==> src/rtl/led_fader_pkg.sv <==
// Shared types and sizing helpers for the LED fader and its PWM back end.
package led_fader_pkg;

  typedef enum logic [1:0] {
    OFF  = 2'd0,
    RISE = 2'd1,
    ON   = 2'd2,
    FALL = 2'd3
  } state_t;

  // Level spans 0..2**pwm_bits inclusive, so it needs one bit more than the counter.
  function automatic int level_width(input int pwm_bits);
    return pwm_bits + 1;
  endfunction

endpackage

==> src/rtl/led_pwm.sv <==
// Free-running PWM generator; duty is latched only at period boundaries so the
// output never glitches mid-period. duty = 2**PWM_BITS gives a constant 1.
module led_pwm
  import led_fader_pkg::*;
#(
  parameter int PWM_BITS = 8
) (
  input  logic                                 clk,
  input  logic                                 rst_n,
  input  logic [level_width(PWM_BITS)-1:0]     duty,
  output logic                                 pwm_out
);

  localparam int LW = level_width(PWM_BITS);
  localparam logic [PWM_BITS-1:0] CNT_MAX = {PWM_BITS{1'b1}};

  logic [PWM_BITS-1:0] pwm_cnt_r;
  logic [LW-1:0]       duty_q_r;
  logic                pwm_out_r;

  // Period counter, boundary duty latch and registered compare.
  always_ff @(posedge clk) begin
    if (!rst_n) begin
      pwm_cnt_r <= {PWM_BITS{1'b0}};
      duty_q_r  <= {LW{1'b0}};
      pwm_out_r <= 1'b0;
    end else begin
      pwm_cnt_r <= pwm_cnt_r + PWM_BITS'(1);
      if (pwm_cnt_r == CNT_MAX) begin
        duty_q_r <= duty;
      end else begin
        duty_q_r <= duty_q_r;
      end
      pwm_out_r <= ({1'b0, pwm_cnt_r} < duty_q_r);
    end
  end

  assign pwm_out = pwm_out_r;

endmodule

==> src/rtl/led_fader.sv <==
// Ramps LED brightness linearly toward led_in and drives it as PWM on led_out.
// Define LED_FADER_GAMMA_EN to map level through a square law before the PWM.
module led_fader
  import led_fader_pkg::*;
#(
  parameter int PWM_BITS    = 8,
  parameter int STEP_CYCLES = 1024
) (
  input  logic                              clk,
  input  logic                              rst_n,
  input  logic                              led_in,
  output logic                              led_out,
  output logic [level_width(PWM_BITS)-1:0]  level,
  output logic                              settled
);

  localparam int LW = level_width(PWM_BITS);
  localparam int SW = (STEP_CYCLES > 1) ? $clog2(STEP_CYCLES) : 1;
  localparam logic [LW-1:0] FULL = {1'b1, {PWM_BITS{1'b0}}};
  localparam logic [LW-1:0] ZERO = {LW{1'b0}};
  localparam logic [SW-1:0] STEP_LAST = SW'(STEP_CYCLES - 1);

  state_t        state_r;
  logic [LW-1:0] level_r;
  logic          settled_r;
  logic [SW-1:0] step_cnt_r;

  logic          step_tick_s;
  logic [LW-1:0] target_s;
  logic [LW-1:0] level_up_s;
  logic [LW-1:0] level_dn_s;
  logic [LW-1:0] duty_eff_s;

  assign step_tick_s = (step_cnt_r == STEP_LAST);
  assign target_s    = led_in ? FULL : ZERO;
  // Saturating neighbours: a reversal at an endpoint must not wrap.
  assign level_up_s  = (level_r == FULL) ? FULL : level_r + LW'(1);
  assign level_dn_s  = (level_r == ZERO) ? ZERO : level_r - LW'(1);

`ifdef LED_FADER_GAMMA_EN
  logic [2*PWM_BITS+1:0] level_sq_s;
  assign level_sq_s = {{LW{1'b0}}, level_r} * {{LW{1'b0}}, level_r};
  assign duty_eff_s = LW'(level_sq_s >> PWM_BITS);
`else
  assign duty_eff_s = level_r;
`endif

  // Step timer and fade state machine; a direction change never steps in the same cycle.
  always_ff @(posedge clk) begin
    if (!rst_n) begin
      state_r    <= OFF;
      level_r    <= ZERO;
      settled_r  <= 1'b1;
      step_cnt_r <= {SW{1'b0}};
    end else begin
      step_cnt_r <= step_tick_s ? {SW{1'b0}} : step_cnt_r + SW'(1);
      case (state_r)
        OFF: begin
          if (led_in) begin
            state_r   <= RISE;
            settled_r <= 1'b0;
          end
        end
        RISE: begin
          if (!led_in) begin
            state_r <= FALL;
          end else if (step_tick_s) begin
            level_r <= level_up_s;
            if (level_up_s == target_s) begin
              state_r   <= ON;
              settled_r <= 1'b1;
            end
          end
        end
        ON: begin
          if (!led_in) begin
            state_r   <= FALL;
            settled_r <= 1'b0;
          end
        end
        FALL: begin
          if (led_in) begin
            state_r <= RISE;
          end else if (step_tick_s) begin
            level_r <= level_dn_s;
            if (level_dn_s == target_s) begin
              state_r   <= OFF;
              settled_r <= 1'b1;
            end
          end
        end
        default: begin
          state_r   <= OFF;
          level_r   <= ZERO;
          settled_r <= 1'b1;
        end
      endcase
    end
  end

  led_pwm #(
    .PWM_BITS (PWM_BITS)
  ) u_pwm (
    .clk     (clk),
    .rst_n   (rst_n),
    .duty    (duty_eff_s),
    .pwm_out (led_out)
  );

  assign level   = level_r;
  assign settled = settled_r;

endmodule
==> config.mk <==
export PLATFORM = ihp-sg13g2
export DESIGN_NAME = led_fader
export DESIGN_NICKNAME = d
export VERILOG_FILES = /design/src/rtl/led_fader_pkg.sv /design/src/rtl/led_pwm.sv /design/src/rtl/led_fader.sv
export SDC_FILE = /design/constraint.sdc
export NUM_CORES = 1
export LEC_CHECK = 0
export BUFFER_PORTS_ARGS = -buffer_cell sg13g2_buf_2
export CORE_MARGIN = 20
export CORE_UTILIZATION = 60
export DETAILED_ROUTE_END_ITERATION = 8
export GPL_TIMING_DRIVEN = 0
export PLACE_DENSITY = 0.91
export SETUP_SLACK_MARGIN = 0.02
export SYNTH_ARGS = -nofsm -noshare
export SYNTH_HDL_FRONTEND = slang
export SYNTH_SLANG_ARGS = --single-unit
==> constraint.sdc <==
create_clock -name clk -period 3.2 [get_ports clk]
set_input_delay 0.48 -clock clk [delete_from_list [all_inputs] [get_ports clk]]
set_output_delay 0.48 -clock clk [all_outputs]
set_load 0.02 [all_outputs]
==> ihp-sg13g2_excerpts/config.mk <==
# Some lines of ihp-sg13g2/config.mk
# The design's config.mk overrides what is set with ?=.
export DONT_USE_CELLS += \
sg13g2_lgcp_1 \
sg13g2_sighold \
sg13g2_slgcp_1 \
sg13g2_dfrbp_2
export IO_PLACER_V ?= Metal2
export IO_PLACER_H ?= Metal3
export MIN_ROUTING_LAYER    ?= Metal2
export MAX_ROUTING_LAYER    ?= Metal5
==> ihp-sg13g2_excerpts/tech.lef <==
# Some lines of ihp-sg13g2/lef/sg13g2_tech.lef
LAYER Metal2
  TYPE ROUTING ;
  DIRECTION VERTICAL ;
  PITCH 0.48 ;
  WIDTH 0.20 ;
END Metal2
LAYER Metal3
  TYPE ROUTING ;
  DIRECTION HORIZONTAL ;
  PITCH 0.42 ;
  WIDTH 0.20 ;
END Metal3
LAYER Metal4
  TYPE ROUTING ;
  DIRECTION VERTICAL ;
  PITCH 0.48 ;
  WIDTH 0.20 ;
END Metal4
LAYER Metal5
  TYPE ROUTING ;
  DIRECTION HORIZONTAL ;
  PITCH 0.42 ;
  WIDTH 0.20 ;
END Metal5
# Some lines of ihp-sg13g2/lef/sg13g2_stdcell.lef
SITE CoreSite
  CLASS CORE ;
  SIZE 0.48 BY 3.78 ;
END CoreSite
==> ihp-sg13g2_excerpts/setRC.tcl <==
# Some lines of ihp-sg13g2/setRC.tcl
# kohm/um and pF/um, for estimates until the routed wires are extracted.
set_layer_rc -layer Metal2 -resistance 2.53519E-03 -capacitance 1.69121E-04
set_layer_rc -layer Metal3 -resistance 1.54329E-03 -capacitance 1.82832E-04
set_layer_rc -layer Metal4 -resistance 6.31424E-04 -capacitance 1.66454E-04
set_layer_rc -layer Metal5 -resistance 6.84051E-04 -capacitance 8.57431E-05
set_wire_rc -signal -resistance 2.07259E-03 -capacitance 1.73072E-04
set_wire_rc -clock -resistance 2.48603E-03 -capacitance 1.44812E-04
==> ihp-sg13g2_excerpts/cells.lib <==
/* Excerpt of the cell library that the flow read, with its values unchanged. It holds, for a
   selection of cell families, the type with the most total area after synthesis (run 1). Some cells
   of the worst setup path after layout (run 1) are included. Some of that path's arcs have their
   delay table, with only the index points near the path's slews and loads. Where several tables fit
   an arc's edges, the slowest sets its delay; tables that set no delay on this path are left out.
   Other cells, attributes and tables are omitted. */
/* ihp-sg13g2/lib/sg13g2_stdcell_typ_1p20V_25C.lib */
library (sg13g2_stdcell_typ_1p20V_25C) {
  delay_model : table_lookup;
  capacitive_load_unit (1,pf);
  leakage_power_unit : "1pW";
  time_unit : "1ns";
  voltage_unit : "1V";
  input_threshold_pct_fall : 50;
  input_threshold_pct_rise : 50;
  nom_temperature : 25;
  nom_voltage : 1.2;
  output_threshold_pct_fall : 50;
  output_threshold_pct_rise : 50;
  slew_lower_threshold_pct_fall : 20;
  slew_lower_threshold_pct_rise : 20;
  slew_upper_threshold_pct_fall : 80;
  slew_upper_threshold_pct_rise : 80;
  operating_conditions (sg13g2_stdcell_typ_1p20V_25C) {
    process : 1;
    temperature : 25;
    voltage : 1.2;
  }
  lu_table_template (TIMING_DELAY_7x7ds1) {
    variable_1 : input_net_transition;
    variable_2 : total_output_net_capacitance;
  }
  cell (sg13g2_a21oi_1) {
    area : 9.072;
    cell_leakage_power : 114.477;
    pin (Y) {
      direction : "output";
      function : "!((A1*A2)+B1)";
      timing () {
        related_pin : "B1";
        timing_sense : negative_unate;
        timing_type : combinational;
        when : "(A1 * !A2)";
        cell_fall (TIMING_DELAY_7x7ds1) {
          index_1 ("0.0186, 0.0966");
          index_2 ("0.001, 0.0234");
          values ( \
            "0.0222611, 0.0743531", \
            "0.0440485, 0.120523" \
          );
        }
      }
    }
    pin (A1) {
      direction : "input";
      capacitance : 0.00301392;
      rise_capacitance : 0.00298592;
      fall_capacitance : 0.00304192;
    }
    pin (A2) {
      direction : "input";
      capacitance : 0.00304949;
      rise_capacitance : 0.00309582;
      fall_capacitance : 0.00300316;
    }
    pin (B1) {
      direction : "input";
      capacitance : 0.00287829;
      rise_capacitance : 0.0029488;
      fall_capacitance : 0.00280779;
    }
  }
  cell (sg13g2_buf_1) {
    area : 7.2576;
    pin (X) {
      direction : "output";
      function : "A";
      timing () {
        related_pin : "A";
        timing_sense : positive_unate;
        timing_type : combinational;
        cell_fall (TIMING_DELAY_7x7ds1) {
          index_1 ("0.0186, 0.0966");
          index_2 ("0.039, 0.0648, 0.108");
          values ( \
            "0.142774, 0.200168, 0.296146", \
            "0.177085, 0.234525, 0.330515" \
          );
        }
      }
    }
    pin (A) {
      direction : "input";
      capacitance : 0.00226339;
      rise_capacitance : 0.00229273;
      fall_capacitance : 0.00223405;
    }
  }
  cell (sg13g2_buf_4) {
    area : 14.5152;
    pin (X) {
      direction : "output";
      function : "A";
      timing () {
        related_pin : "A";
        timing_sense : positive_unate;
        timing_type : combinational;
        cell_rise (TIMING_DELAY_7x7ds1) {
          index_1 ("0.0186, 0.0966, 0.174");
          index_2 ("0.001, 0.0936");
          values ( \
            "0.0708627, 0.146472", \
            "0.112562, 0.189354", \
            "0.142069, 0.221334" \
          );
        }
        cell_fall (TIMING_DELAY_7x7ds1) {
          index_1 ("0.0966, 0.174, 0.3294");
          index_2 ("0.001, 0.0936");
          values ( \
            "0.0998451, 0.165055", \
            "0.124525, 0.191821", \
            "0.159644, 0.231784" \
          );
        }
      }
    }
    pin (A) {
      direction : "input";
      capacitance : 0.00370215;
      rise_capacitance : 0.0038592;
      fall_capacitance : 0.00354511;
    }
  }
  cell (sg13g2_dfrbpq_1) {
    area : 48.9888;
    cell_leakage_power : 510.516;
    pin (Q) {
      direction : "output";
      function : "IQ";
    }
    pin (CLK) {
      direction : "input";
      capacitance : 0.00276968;
      rise_capacitance : 0.00296935;
      fall_capacitance : 0.00253673;
    }
    pin (D) {
      direction : "input";
      capacitance : 0.00141962;
      rise_capacitance : 0.00140953;
      fall_capacitance : 0.00142972;
    }
    pin (RESET_B) {
      direction : "input";
      capacitance : 0.00508666;
      rise_capacitance : 0.00509659;
      fall_capacitance : 0.00507838;
    }
    ff (IQ,IQN) {
      clear : "RESET_B'";
      clocked_on : "CLK";
      next_state : "D";
    }
  }
  cell (sg13g2_nand4_1) {
    area : 10.8864;
    pin (Y) {
      direction : "output";
      function : "!(A*B*C*D)";
      timing () {
        related_pin : "C";
        timing_sense : negative_unate;
        timing_type : combinational;
        cell_fall (TIMING_DELAY_7x7ds1) {
          index_1 ("0.0966, 0.174, 0.3294");
          index_2 ("0.001, 0.0234");
          values ( \
            "0.10484, 0.287102", \
            "0.122763, 0.31317", \
            "0.149237, 0.359991" \
          );
        }
      }
    }
    pin (A) {
      direction : "input";
      capacitance : 0.00287103;
      rise_capacitance : 0.00290247;
      fall_capacitance : 0.00283958;
    }
    pin (B) {
      direction : "input";
      capacitance : 0.00301034;
      rise_capacitance : 0.00310698;
      fall_capacitance : 0.00291369;
    }
    pin (C) {
      direction : "input";
      capacitance : 0.00302907;
      rise_capacitance : 0.00313842;
      fall_capacitance : 0.00291972;
    }
    pin (D) {
      direction : "input";
      capacitance : 0.00299934;
      rise_capacitance : 0.00312127;
      fall_capacitance : 0.00287742;
    }
  }
  cell (sg13g2_nor2_1) {
    area : 7.2576;
    cell_leakage_power : 82.9235;
    pin (Y) {
      direction : "output";
      function : "!(A+B)";
      timing () {
        related_pin : "B";
        timing_sense : negative_unate;
        timing_type : combinational;
        cell_rise (TIMING_DELAY_7x7ds1) {
          index_1 ("0.0186, 0.0966, 0.174");
          index_2 ("0.001, 0.0234, 0.039");
          values ( \
            "0.0354437, 0.167884, 0.257977", \
            "0.0583183, 0.203188, 0.293381", \
            "0.0706742, 0.236449, 0.327929" \
          );
        }
      }
    }
    pin (A) {
      direction : "input";
      capacitance : 0.00304068;
      rise_capacitance : 0.00301218;
      fall_capacitance : 0.00306918;
    }
    pin (B) {
      direction : "input";
      capacitance : 0.00291906;
      rise_capacitance : 0.00299277;
      fall_capacitance : 0.00284534;
    }
  }
  cell (sg13g2_o21ai_1) {
    area : 9.072;
    cell_leakage_power : 126.64;
    pin (Y) {
      direction : "output";
      function : "!((A1+A2)*B1)";
    }
    pin (A1) {
      direction : "input";
      capacitance : 0.00337155;
      rise_capacitance : 0.00346418;
      fall_capacitance : 0.00327892;
    }
    pin (A2) {
      direction : "input";
      capacitance : 0.0033406;
      rise_capacitance : 0.00352754;
      fall_capacitance : 0.00315366;
    }
    pin (B1) {
      direction : "input";
      capacitance : 0.00320963;
      rise_capacitance : 0.00329962;
      fall_capacitance : 0.00311964;
    }
  }
  cell (sg13g2_xor2_1) {
    area : 14.5152;
    pin (X) {
      direction : "output";
      function : "(A^B)";
      timing () {
        related_pin : "B";
        timing_sense : positive_unate;
        timing_type : combinational;
        when : "!A";
        cell_rise (TIMING_DELAY_7x7ds1) {
          index_1 ("0.0966, 0.174, 0.3294");
          index_2 ("0.001, 0.0234");
          values ( \
            "0.106176, 0.236836", \
            "0.127468, 0.258204", \
            "0.158904, 0.289961" \
          );
        }
      }
    }
    pin (A) {
      direction : "input";
      capacitance : 0.00574527;
      rise_capacitance : 0.00581365;
      fall_capacitance : 0.00567688;
    }
    pin (B) {
      direction : "input";
      capacitance : 0.00513561;
      rise_capacitance : 0.00521677;
      fall_capacitance : 0.00505445;
    }
  }
}
# The excerpt's cells in the synthesized netlist (run 1)
# synth_cells_by_type
cell	n	area_um2
dfrbpq_1	40	1959.6
o21ai_1	31	281.2
nor2_1	34	246.8
a21oi_1	26	235.9
xor2_1	9	130.6
buf_4	7	101.6
nand4_1	6	65.3
buf_1	7	50.8
types not in the excerpt (24)	132	1331.7
all cells	292	4403.5

# Cell delays on the worst setup path of the routed design (run 1)
# Loads are pin plus wire capacitance. Wire resistance can move a delay away from a plain table lookup.
# layout_launch
kind	input to register
port_arrival_ns	0.4800
# layout_path_arcs
cell	pins	edges	input_wire_delay_ns	input_slew_ns	fanout	load_pF	arc_delay_ns
buf_4	A to X	rise to rise	0.0001	0.0001	2	0.0076	0.0664
buf_1	A to X	rise to rise	0.0000	0.0244	8	0.0392	0.1618
xor2_1	B to X	rise to rise	0.0005	0.1649	4	0.0196	0.2334
nand4_1	C to Y	rise to fall	0.0001	0.1950	3	0.0159	0.2546
buf_4	A to X	fall to fall	0.0002	0.2145	3	0.0137	0.1431
buf_1	A to X	fall to fall	0.0002	0.0334	8	0.0495	0.1720
nor3_2	B to Y	fall to rise	0.0008	0.1574	1	0.0047	0.1185
a21oi_1	B1 to Y	rise to fall	0.0000	0.0804	1	0.0049	0.0518
nor2_1	B to Y	fall to rise	0.0000	0.0694	1	0.0049	0.0749
# layout_path_end
arrival_time_ns	1.7583
required_time_ns	3.2964
setup_slack_ns	1.5381

==> flow_summary.json, run 1 <==
{
  "outcome": "completed",
  "grt_pass1_vias": 2129,
  "drtAntennaViolNets": 0,
  "period_needed_ns": 1.66,
  "cts_tree": "built",
  "cts.htree.levels": 3,
  "start_util": 0.649,
  "ys_warn_count": 1,
  "period_share": 0.519,
  "syn-cell-area_mm2": 0.00440,
  "yosys.area.top_type_share": 0.445,
  "core_mm2": 0.00678,
  "via_per_inst": 5.94,
  "grt_pass1_wl_mm": 12.6,
  "cts_buffer_depth": 2,
  "drt_iter0_markers": 121,
  "clkSinkCount": 40,
  "rows": 21,
  "worstMarginPinSlew_ns": 0.241,
  "area_growth_pct": 14.5,
  "synth.largest_area_cell": "dfrbpq_1",
  "skew_ns": 0.00575,
  "die-area_mm2": 0.0158,
  "port_buffers": 11,
  "first_pass_iters": 4,
  "crit_buf_inv": 4,
  "die_y_um": 126,
  "grt_max_degree": 9,
  "fp.dieW_um": 126,
  "drv_fanout": 0,
  "synth_comb_area_leader": "simple AND/OR/NAND/NOR gates",
  "gr-usage-all-layers": 0.0700,
  "ys_types": 32,
  "p_per_area_mw_per_mm2": 191,
  "yosys-top-cells-area": "dfrbpq_1, o21ai_1, nor2_1",
  "routed-via-count": 2186,
  "place_congestion": 0.486,
  "multi_input_area_mm2": 0.00212,
  "fill_cells": 318,
  "diodes": 0,
  "dpl.hpwl_mm": 5.70,
  "worstPathRequired_ns": 3.30,
  "wl_per_cell_um": 20.4,
  "ys_ff_latch": 40,
  "cap_violations": 0,
  "setup_tns_ns": 0,
  "synth_cells": 292,
  "worst_setup_path_start_kind": "input pin",
  "synth.avg_cell_area_um2": 15.1,
  "critPathArrivalTime_ns": 1.76,
  "antenna_found_initial": 0,
  "final_layout_size_suffix_gt1_frac": 0.101,
  "synthXorXnorAreaFrac": 0.0626,
  "synthSimpleGateAreaFrac": 0.270,
  "cts_setup_buffers": 0,
  "drv_slew": 0,
  "regArea_mm2": 0.00196,
  "final_util": 0.743,
  "p_leak_nw": 133,
  "setup_violations": 0,
  "cpLargestDelayFamily": "buffers and inverters",
  "holdCritPathClass": "reg2reg",
  "cts_buffers": 9,
  "cts_hold_buf": 0,
  "crit_chain": "buf_4 > buf_1 > xor2_1 > nand4_1 > buf_4 > buf_1 > nor3_2 > a21oi_1 > nor2_1",
  "rsz0062_at_grt": "no",
  "muxShareOfSynthArea": 0.00412,
  "relSlewSlack": 0.904,
  "tap_cells": 0,
  "ys_seq_area_frac": 0.445,
  "synth-compound-area-share": 0.145,
  "clk_pin_slew_ns": 0.04,
  "fmax_mhz": 602,
  "slowest_delay_ns": 0.25,
  "cts_root_buf": "buf_4",
  "drc": 0,
  "crit_type": "in2reg",
  "cts_resized": 0,
  "crit_path_top_delay_cell": "nand4_1",
  "end_kind": "flop",
  "hold_violations": 0,
  "globalRouteOverflowTotal": 0,
  "pin_count": 14,
  "wl_mm": 7.52,
  "crit_fanout": 8,
  "clock_latency_ns": 0.23,
  "peakVddDrop_mv": 1.98,
  "fin_nets": 373
}
placed cells by master, fill, tap and decap left out, drive strengths merged:
cell	n
tiehi	40
a22oi	1
nand2b	11
inv	17
or4	2
nor4	5
a221oi	5
nand3b	1
nand3	13
dfrbpq	40
a21o	3
o21ai	31
a21oi	26
nor3	6
and2	6
mux2	1
xor2	9
and3	5
and4	4
nor2	36
xnor2	10
nand2	29
nor2b	6
buf	54
nand4	6
or2	1
final timing paths:
check | start | end | slack, ns | cells after the start
worst max-delay path | led_in | level[0] | 1.54 | 9
worst min-delay path | level[2] | u_pwm.duty_q_r[2] | 0.32 | 2
worst max register to register | state_r[1] | level[0] | 1.58 | 9
worst min register to register | level[2] | u_pwm.duty_q_r[2] | 0.32 | 2
flip-flops by register name (all words and copies together), names as in the netlist:
| signal | count |
|---|---|
| settled | 1 |
| state_r | 2 |
| u_pwm.pwm_cnt_r | 8 |
| level | 9 |
| u_pwm.duty_q_r | 9 |
| step_cnt_r | 10 |
| u_pwm.pwm_out | 1 |
Yosys cell counts:
cell type	number
dfrbpq_1	40
nor2_1	34
o21ai_1	31
nand2_1	27
a21oi_1	26
inv_1	17
nand3_1	13
nand2b_1	11
xnor2_1	10
xor2_1	9
buf_1	7
buf_4	7
and2_1	6
nand4_1	6
nor2b_1	6
a221oi_1	5
and3_1	5
nor3_1	5
and4_1	4
a21o_1	3
buf_8	3
nor4_1	3
nand2_2	2
nor2_2	2
nor4_2	2
or4_1	2
a22oi_1	1
mux2_1	1
nand3b_1	1
nor3_2	1
or2_1	1
tiehi	1
cell type report:
type / instances / area share
Clock buffer: 9 / 0.0259
Buffer: 17 / 0.0443
Inverter: 17 / 0.0184
Timing Repair Buffer: 28 / 0.0443
Sequential cell: 40 / 0.389
Multi-Input combinational cell: 217 / 0.421
Tie cell: 40 / 0.0576
layer usage:
layer,vias up,global-route usage,routed length (um)
Metal1,1145,-,-
Metal2,959,0.189,4160
Metal3,82,0.102,3030
Metal4,0,0,325
Metal5,-,0,0
power breakdown:
group	switching [W]	internal, W
clock	0.000108	0.000103
combinational	0.0000343	0.0000223
sequential	0.00000569	0.000687
metrics by stage:
| stage | cells | hold WS, ns | setup slack, ns | total power, W | cell area (um^2) |
|---|---|---|---|---|---|
| final | 368 | 0.315 | 1.54 | 0.000961 | 5040 |
| after global routing | 368 | 0.331 | 1.44 | 0.000991 | 5040 |
| after CTS | 368 | 0.316 | 1.57 | 0.000965 | 5040 |
| after detailed placement | 359 | 0.306 | 1.34 | 0.000756 | 4910 |
| after global placement | 342 | 0.299 | 1.69 | 0.000750 | 4790 |
| after floorplan | 331 | 0.280 | 1.81 | 0.000742 | 4690 |
cells by family after synthesis:
logic type      count (synthesis)
xor+xnor                       19
simple gates                  131
buf+inv                        34
compound gates                 66
other cells                     1
flops                          40
mux                             1
tightest hold or removal path, delay by kind of cell, from the launching register on:
kind | cells | cell delay, ns
flops | 1 | 0.19
simple gates | 1 | 0.04
compound gates | 1 | 0.05
Note: power is estimated with default switching activity, not from simulation.
==> run 2: changes to the inputs <==
==> constraint.sdc (replaced) <==
create_clock -name clk -period 1.7 [get_ports clk]
set_input_delay 0.255 -clock clk [delete_from_list [all_inputs] [get_ports clk]]
set_output_delay 0.255 -clock clk [all_outputs]
set_load 0.02 [all_outputs]
==> run 2 against run 1 <==
Sequential cell count did not move. Worst setup slack got worse by 1.4 ns. Critical path depth did not move. Non-clock buffer count rose by 1. Combinational power rose by 87%. Register-to-register slack got worse by 1.4 ns. Design area rose by 0.14%. Power rose by 88%. Global-route usage did not move. Die area did not move. First-iteration DRC count rose by 14%. Critical endpoint unchanged. Highest routed layer unchanged.
==> flow_summary.json, run 2 (same netlist as run 1, synthesis figures left out) <==
{
  "die_y_um": 126,
  "crit_fanout": 8,
  "reg2reg_to": "level[0]",
  "dpl.hpwl_mm": 5.70,
  "holdCritPathClass": "in2reg",
  "cts_buffers": 9,
  "regMostFlops": "step_cnt_r",
  "hp-start": "rst_n",
  "gr-usage-all-layers": 0.0700,
  "end_kind": "flop",
  "hold_violations": 0,
  "placement.cell_area_mm2": 0.00491,
  "hold_path_end": "u_pwm.pwm_out",
  "p_per_area_mw_per_mm2": 358,
  "largest_register_ffs": 10,
  "final_cell_mix": "dfrbpq_1, tiehi, nor2_1, o21ai_1, nand2_1",
  "worst_setup_path_start_kind": "flop",
  "reg2reg_depth": 9,
  "fill_cells": 317,
  "crit_chain": "buf_4 > buf_1 > xor2_1 > nand4_1 > buf_4 > buf_1 > nor3_2 > a21oi_1 > nor2_1",
  "cts_tree": "built",
  "rsz0062_at_grt": "no",
  "drv_fanout": 0,
  "final_area_mm2": 0.00505,
  "routed-via-count": 2178,
  "start_util": 0.649,
  "clkSinkCount": 40,
  "critPathArrivalTime_ns": 1.63,
  "pin_count": 14,
  "rrSetupSlack_ns": 0.16,
  "peakVddDrop_mv": 3.73,
  "port_buffers": 11,
  "diodes": 0,
  "cap_violations": 0,
  "outcome": "completed",
  "drt_iter0_markers": 138,
  "drv_slew": 0,
  "p_leak_nw": 133,
  "first_pass_iters": 4,
  "fp.dieW_um": 126,
  "fin_nets": 374,
  "r2r_start": "state_r[1]",
  "cts.htree.levels": 3,
  "relSlewSlack": 0.904,
  "drc": 0,
  "crit_type": "reg2reg",
  "final_layout_size_suffix_gt1_frac": 0.100,
  "rows": 21,
  "core_mm2": 0.00678,
  "worstMarginPinSlew_ns": 0.242,
  "grt_pass1_wl_mm": 12.6,
  "globalRouteOverflowTotal": 0,
  "hold_depth": 3,
  "place_congestion": 0.486,
  "fmax_mhz": 650,
  "tap_cells": 0,
  "skew_ns": 0.00594,
  "period_share": 0.905,
  "cts_hold_buf": 0,
  "die-area_mm2": 0.0158,
  "regArea_mm2": 0.00196,
  "via_per_inst": 5.90,
  "clk_pin_slew_ns": 0.04,
  "setup_tns_ns": 0,
  "area_growth_pct": 14.6,
  "worstPathRequired_ns": 1.80,
  "antenna_found_initial": 0,
  "crit_path_top_delay_cell": "xor2_1",
  "cts_root_buf": "buf_4",
  "clock_latency_ns": 0.22,
  "slowest_delay_ns": 0.24,
  "wl_mm": 7.56,
  "drtAntennaViolNets": 0,
  "setup_violations": 0,
  "wl_per_cell_um": 20.5,
  "cts_buffer_depth": 2,
  "multi_input_area_mm2": 0.00212,
  "grt_max_degree": 9,
  "period_needed_ns": 1.54,
  "grt_pass1_vias": 2129
}
-- run 2: routing by layer --
layer,up-vias,wire length (um),part of all wire,global-route usage
Metal4,0,417,0.055,0
Metal2,949,4100,0.54,0.189
Metal1,1146,-,-,-
Metal5,-,0,0,0
Metal3,83,3050,0.40,0.102
-- run 2: area by class of cell --
cell class | instances | area share
repair buffers | 29 | 0.0457
multi-input cells | 217 | 0.420
flip-flops and latches | 40 | 0.388
clock buffers | 9 | 0.0259
tie cells | 40 | 0.0575
inverters | 17 | 0.0183
plain buffers | 17 | 0.0442
-- run 2: what timing repair did --
action	4_1_cts	5_1_grt
resized for setup	0	0
endpoints found under the hold margin	0	0
endpoints found under the setup margin	0	6
setup buffers	0	1
-- run 2: worst max-delay path by stage --
stage	slack [ns]	cells past startpoint	end	start
floorplan	0.52	7	level[8]	level[1]
global placement	0.36	6	level[1]	step_cnt_r[0]
detailed placement	0.07	9	level[0]	led_in
CTS	0.10	9	level[0]	state_r[1]
global route	0.03	9	level[0]	state_r[1]
finish	0.16	9	level[0]	state_r[1]
-- run 2: report_power, final --
part	internal, W	switching, W
logic	0.0000420	0.0000642
clock network	0.000194	0.000204
registers	0.00129	0.0000107
total	0.00153	0.000279
-- run 2: worst max-delay path: cells and delay by family (launching register included) --
| kind | cells | cell delay [ns] |
|---|---|---|
| compound gates | 1 | 0.05 |
| xor+xnor | 1 | 0.24 |
| buf+inv | 4 | 0.55 |
| flops | 1 | 0.18 |
| simple gates | 3 | 0.39 |
-- run 2: through the flow --
stage	util	power, W	hold WS (ns)	cells	worst slack, ns
after floorplan	-	0.00140	0.280	331	0.517
after global placement	0.706	0.00141	0.299	342	0.357
after detailed placement	0.724	0.00142	0.306	359	0.0658
after CTS	0.743	0.00182	0.246	368	0.103
after global routing	0.744	0.00187	0.251	369	0.0334
final	0.744	0.00181	0.249	369	0.161
